===== src/rtl/regfile_dump_streamer_pkg.sv =====
// Shared constants and state encoding for the register-file dump streamer.
// The register file uses the same width and depth constants.
package regfile_dump_streamer_pkg;

    localparam int DATA_W = 16;
    localparam int N_REG  = 32;
    localparam int ADDR_W = 5;

    typedef enum logic {
        ST_IDLE = 1'b0,
        ST_RUN  = 1'b1
    } dump_state_t;

endpackage


===== src/rtl/regfile_dump_streamer.sv =====
// Walks an inclusive, wrapping register range through the register file's
// second read port and streams one register per beat on a valid/ready port.
//
// state   | meaning
// --------+---------------------------------------------------------------
// ST_IDLE | no reads issued; a pending final beat may still be held
// ST_RUN  | rf_raddr = ptr, output register loads whenever it is free
module regfile_dump_streamer
    import regfile_dump_streamer_pkg::*;
#(
    parameter int P_DATA_W = DATA_W,
    parameter int P_ADDR_W = ADDR_W
) (
    input  logic                clk,
    input  logic                arst_n,
    input  logic                start,
    input  logic                abort,
    input  logic [P_ADDR_W-1:0] first_addr,
    input  logic [P_ADDR_W-1:0] last_addr,
    output logic [P_ADDR_W-1:0] rf_raddr,
    input  logic [P_DATA_W-1:0] rf_rdata,
    output logic                out_valid,
    input  logic                out_ready,
    output logic [P_DATA_W-1:0] out_data,
    output logic [P_ADDR_W-1:0] out_addr,
    output logic                out_last,
    output logic                busy,
    output logic                done
);

    dump_state_t         state_q, state_d;
    logic [P_ADDR_W-1:0] ptr_q, ptr_d;
    logic [P_ADDR_W-1:0] end_q, end_d;
    logic                valid_q, valid_d;
    logic [P_DATA_W-1:0] data_q, data_d;
    logic [P_ADDR_W-1:0] addr_q, addr_d;
    logic                last_q, last_d;
    logic                done_q, done_d;

    logic                busy_w;
    logic                load_w;
    logic                xfer_w;

    assign busy_w = (state_q == ST_RUN) || valid_q;
    assign load_w = (state_q == ST_RUN) && (!valid_q || out_ready);
    assign xfer_w = valid_q && out_ready;

    always_comb begin
        state_d = state_q;
        ptr_d   = ptr_q;
        end_d   = end_q;
        valid_d = valid_q;
        data_d  = data_q;
        addr_d  = addr_q;
        last_d  = last_q;
        done_d  = 1'b0;

        // Abort outranks every other action, including a same-cycle start.
        if (abort && busy_w) begin
            state_d = ST_IDLE;
            valid_d = 1'b0;
            last_d  = 1'b0;
        end else if (start && !abort && !busy_w) begin
            state_d = ST_RUN;
            ptr_d   = first_addr;
            end_d   = last_addr;
        end else if (load_w) begin
            data_d  = rf_rdata;
            addr_d  = ptr_q;
            last_d  = (ptr_q == end_q);
            valid_d = 1'b1;
            if (ptr_q == end_q) begin
                state_d = ST_IDLE;
            end else begin
                ptr_d = ptr_q + 1'b1;
            end
        end else if (xfer_w) begin
            // Only the final beat can drain without a reload behind it.
            valid_d = 1'b0;
            last_d  = 1'b0;
            done_d  = last_q;
        end
    end

    always_ff @(posedge clk or negedge arst_n) begin
        if (!arst_n) begin
            state_q <= ST_IDLE;
            ptr_q   <= '0;
            end_q   <= '0;
            valid_q <= 1'b0;
            data_q  <= '0;
            addr_q  <= '0;
            last_q  <= 1'b0;
            done_q  <= 1'b0;
        end else begin
            state_q <= state_d;
            ptr_q   <= ptr_d;
            end_q   <= end_d;
            valid_q <= valid_d;
            data_q  <= data_d;
            addr_q  <= addr_d;
            last_q  <= last_d;
            done_q  <= done_d;
        end
    end

    assign rf_raddr  = ptr_q;
    assign out_valid = valid_q;
    assign out_data  = data_q;
    assign out_addr  = addr_q;
    assign out_last  = last_q;
    assign busy      = busy_w;
    assign done      = done_q;

endmodule

===== config.mk =====
export PLATFORM = asap7
export DESIGN_NAME = regfile_dump_streamer
export DESIGN_NICKNAME = d
export VERILOG_FILES = /design/src/rtl/regfile_dump_streamer_pkg.sv /design/src/rtl/regfile_dump_streamer.sv
export SDC_FILE = /design/constraint.sdc
export NUM_CORES = 1
export LEC_CHECK = 0
export BUFFER_PORTS_ARGS = -buffer_cell BUFx2_ASAP7_75t_R
export CORE_ASPECT_RATIO = 0.5
export CORE_MARGIN = 1.5
export CORE_UTILIZATION = 47
export CORNER = BC
export DETAILED_ROUTE_END_ITERATION = 7
export PLACE_DENSITY_LB_ADDON = 0.05
export REMOVE_ABC_BUFFERS = 1
export SLEW_MARGIN = 0
export SYNTH_ARGS = -nofsm -noshare
export SYNTH_HDL_FRONTEND = slang
export SYNTH_SLANG_ARGS = --single-unit

===== constraint.sdc =====
# times in ps, capacitances in fF
create_clock -name clk -period 170 [get_ports clk]
set_input_delay 25.5 -clock clk [delete_from_list [all_inputs] [get_ports clk]]
set_output_delay 25.5 -clock clk [all_outputs]
set_load 3 [all_outputs]

==> summary.txt <==
Place
  • Gpl congestion: 0.508
  • Port buffer count: 60
  • Post-DP HPWL: 448 um

Drt
  • DR iter-0 viols: 56
  • M3 WL: 276 um
  • Wire length per cell: 1.72 um
  • Vias per cell: 6.13
  • DR vias: 2138
  • Top Metal Used: M5
  • Wl on M2: 246 um
  • Post-DRT Antenna Nets: 0
  • M4 routed WL: 50 um
  • First-pass DRT Iterations: 3
  • Drt drc: 0
  • Routed wire length: 602 um

Timing
  • Worst hold margin: 1.16 ps
  • Fin. Hold Viols: 0
  • Clock skew: 4.28 ps
  • Fin. max-slew vios: 0
  • Final setup violating endpoints: 0
  • Slew @ Worst Pin: 116 ps
  • Slew HR: 0.636
  • Min Clock Period, post-route: 168 ps
  • RSZ-0062 raised after global routing: true
  • Period utilization: 0.990
  • FMAX: 5940 MHz

Synth
  • Compound-cell area share of the yosys netlist: 0.189
  • Post-synth cell types: 28
  • Post-synthesis simple-gate area fraction: 0.183
  • XOR/XNOR Fraction of Synth Area: 0.0307
  • Yosys warning total: 1
  • Post-Synthesis Cells: 188
  • Yosys reg bits: 35
  • Post-synthesis adder-cell area fraction: 0
  • Synthesized cell area: 26.6 um^2
  • Seq/Total Area, Yosys: 0.499
  • Largest family of logic cells by synthesized area: compound AO/OA/AOI/OAI gates
  • Avg Cell Area, Syn: 0.141 um^2

Clocking
  • Clk sinks: 35
  • Worst skew pair latency: 40 ps
  • CTS tree: done
  • H-tree depth: 2
  • Clock buffer depth: 2
  • CTS Buf Count: 5
  • CTS root buffer: BUFx2
  • Worst-path clk slew: 28 ps

Worst hold path
  • Worst hold path class: input pin to async pin

Run status
  • Status: finished, final reports clean

Critical path
  • CP Data Required Time: 197 ps
  • Kind of critical path: flop to flop
  • Arr. time, crit path: 195 ps
  • CP peak stage delay: 51 ps
  • Maximum fanout along the worst path: 5
  • Cells along the critical path: BUFx3 > OR4x2 > INVx1 > AND4x1 > AO221x2
  • Crit path max-delay cell type: DFFASRHQNx1
  • Startpoint Class: flop
  • Crit end category: flop

Floorplanning
  • Die Y-Extent: 8.32 um
  • Die X: 13.6 um
  • Row count: 19
  • Initial Util: 0.490
  • Core area: 54.3 um^2
  • Full die area: 113 um^2
  • # IOs: 61

Finish
  • Layout cell share with drive strength beyond 1: 0.408
  • Final nets: 341
  • # diodes: 0
  • Area Overhead vs Synth: 36.3%

Global route
  • Pin count of the biggest net entering global routing: 36
  • Overflow left after global routing: 0
  • Total GRT Usage: 0.0662
  • Vias in the first global route: 2046
  • First-pass GRT wire length: 968 um

Power and ir drop
  • P_leak: 18.0 nW
  • Pwr Total: 0.00167 W
  • Power density cells: 46100 nW/um^2
  • Peak supply drop: 0.0204 V

Run
  • Maxcap violations: 0
layout by cell type, fill, tap and decap left out, drive strengths merged:
master     instances
AO31               2
TIEHI             35
XOR2               5
AND2               4
NAND3              1
AO22               1
OR2                2
AO221              1
AO21              32
OR3                2
NAND2              5
AOI21              3
BUF               99
NOR2               8
AND5               4
DFFASRHQN         35
OAI22              2
INV               37
AND4               3
AND3              17
OR5                2
OR4                3
OA21               8
final timing paths:
path | cells past startpoint | slack, ps | startpoint | endpoint
worst max-delay path | 5 | 2 | rf_raddr[1] | rf_raddr[4]
min in group clk | 3 | 4 | rf_rdata[0] | out_data[0]
max in group asynchronous | 1 | 141 | arst_n | end_q[3]
worst min register to register | 2 | 48 | out_data[11] | out_data[11]
worst max register to register | 5 | 2 | rf_raddr[1] | rf_raddr[4]
worst min-delay path | 1 | 1 | arst_n | out_data[11]
final cells by class:
type | instances | area (um^2)
Fill cell | 301 | 18.1
Sequential cell | 35 | 13.3
Multi-Input combinational cell | 105 | 10.7
Timing Repair Buffer | 93 | 7.28
Inverter | 35 | 1.56
Tie cell | 35 | 1.53
Tap cell | 38 | 1.11
Clock buffer | 6 | 0.598
Clock inverter | 2 | 0.175
synthesized netlist by cell type:
library cell | instances | area, um^2
AND2x2 | 4 | 0.350
AOI21x1 | 3 | 0.350
DFFASRHQNx1 | 35 | 13.3
XOR2x2 | 4 | 0.642
OR5x1 | 2 | 0.233
NAND2x1 | 5 | 0.437
AO22x1 | 1 | 0.131
OR2x2 | 2 | 0.175
AO21x1 | 32 | 2.80
OR4x2 | 1 | 0.117
AND3x1 | 17 | 1.49
NAND3x1 | 1 | 0.160
BUFx3 | 2 | 0.175
BUFx2 | 8 | 0.583
OR4x1 | 2 | 0.204
AO221x2 | 1 | 0.160
OA21x2 | 8 | 0.816
OR3x4 | 1 | 0.131
XOR2x1 | 1 | 0.175
BUFx6f | 2 | 0.292
AND5x1 | 4 | 0.467
NOR2x1 | 8 | 0.700
AO31x2 | 2 | 0.467
AND4x1 | 3 | 0.306
INVx1 | 35 | 1.53
OR3x1 | 1 | 0.0875
OAI22x1 | 2 | 0.292
TIEHIx1 | 1 | 0.0437
repair_timing:
action	4_1_cts	5_1_grt
setup buffers	1	4
gates resized for setup	2	2
pin swaps	5	10
endpoints found under the setup margin	4	8
hold buffers	7	1
endpoints found under the hold margin	7	1
cells by family (layout without fill, tap and decap cells):
kind of cell,after synthesis,after routing
AND/OR/NAND/NOR,51,51
AO/OA/AOI/OAI,49,49
buffers and inverters,47,136
flip-flops,35,35
XOR/XNOR,5,5
other,1,35
registers in the layout (all words and copies together), names as in the netlist:
| name | count |
|---|---|
| out_last | 1 |
| out_addr | 5 |
| out_valid | 1 |
| out_data | 16 |
| state_q | 1 |
| rf_raddr | 5 |
| end_q | 5 |
| done | 1 |
metal layers:
| metal | track usage | up-vias |
|---|---|---|
| M7 | 0 | - |
| M5 | 0.0206 | 0 |
| M6 | 0 | 0 |
| M4 | 0.0220 | 34 |
| M1 | - | 829 |
| M2 | 0.150 | 1141 |
| M3 | 0.131 | 134 |
metrics by stage:
stage	cell area, um^2	instances	util	TNS [ps]	setup slack (ps)
finish	36.2	349	0.667	0	1.76
global route	36.2	349	0.667	-5.64	-2.29
CTS	35.7	344	0.658	0	0.645
detailed placement	34.3	328	0.632	0	3.21
global placement	34.3	328	0.632	0	5.46
floorplan	27.0	210	-	-1230	-55.3
worst max-delay path: cells and delay by family (launching register included):
kind            cells  cell delay [ps]
compound gates      1               16
buf+inv             2               32
flops               1               51
simple gates        2               55
where the power goes:
part	total, W	switching (W)	internal [W]
Clock	0.000204	0.000117	0.0000873
Sequential	0.000559	0.0000647	0.000495
Combinational	0.000904	0.000451	0.000454
(Power assumes the default switching activity.)
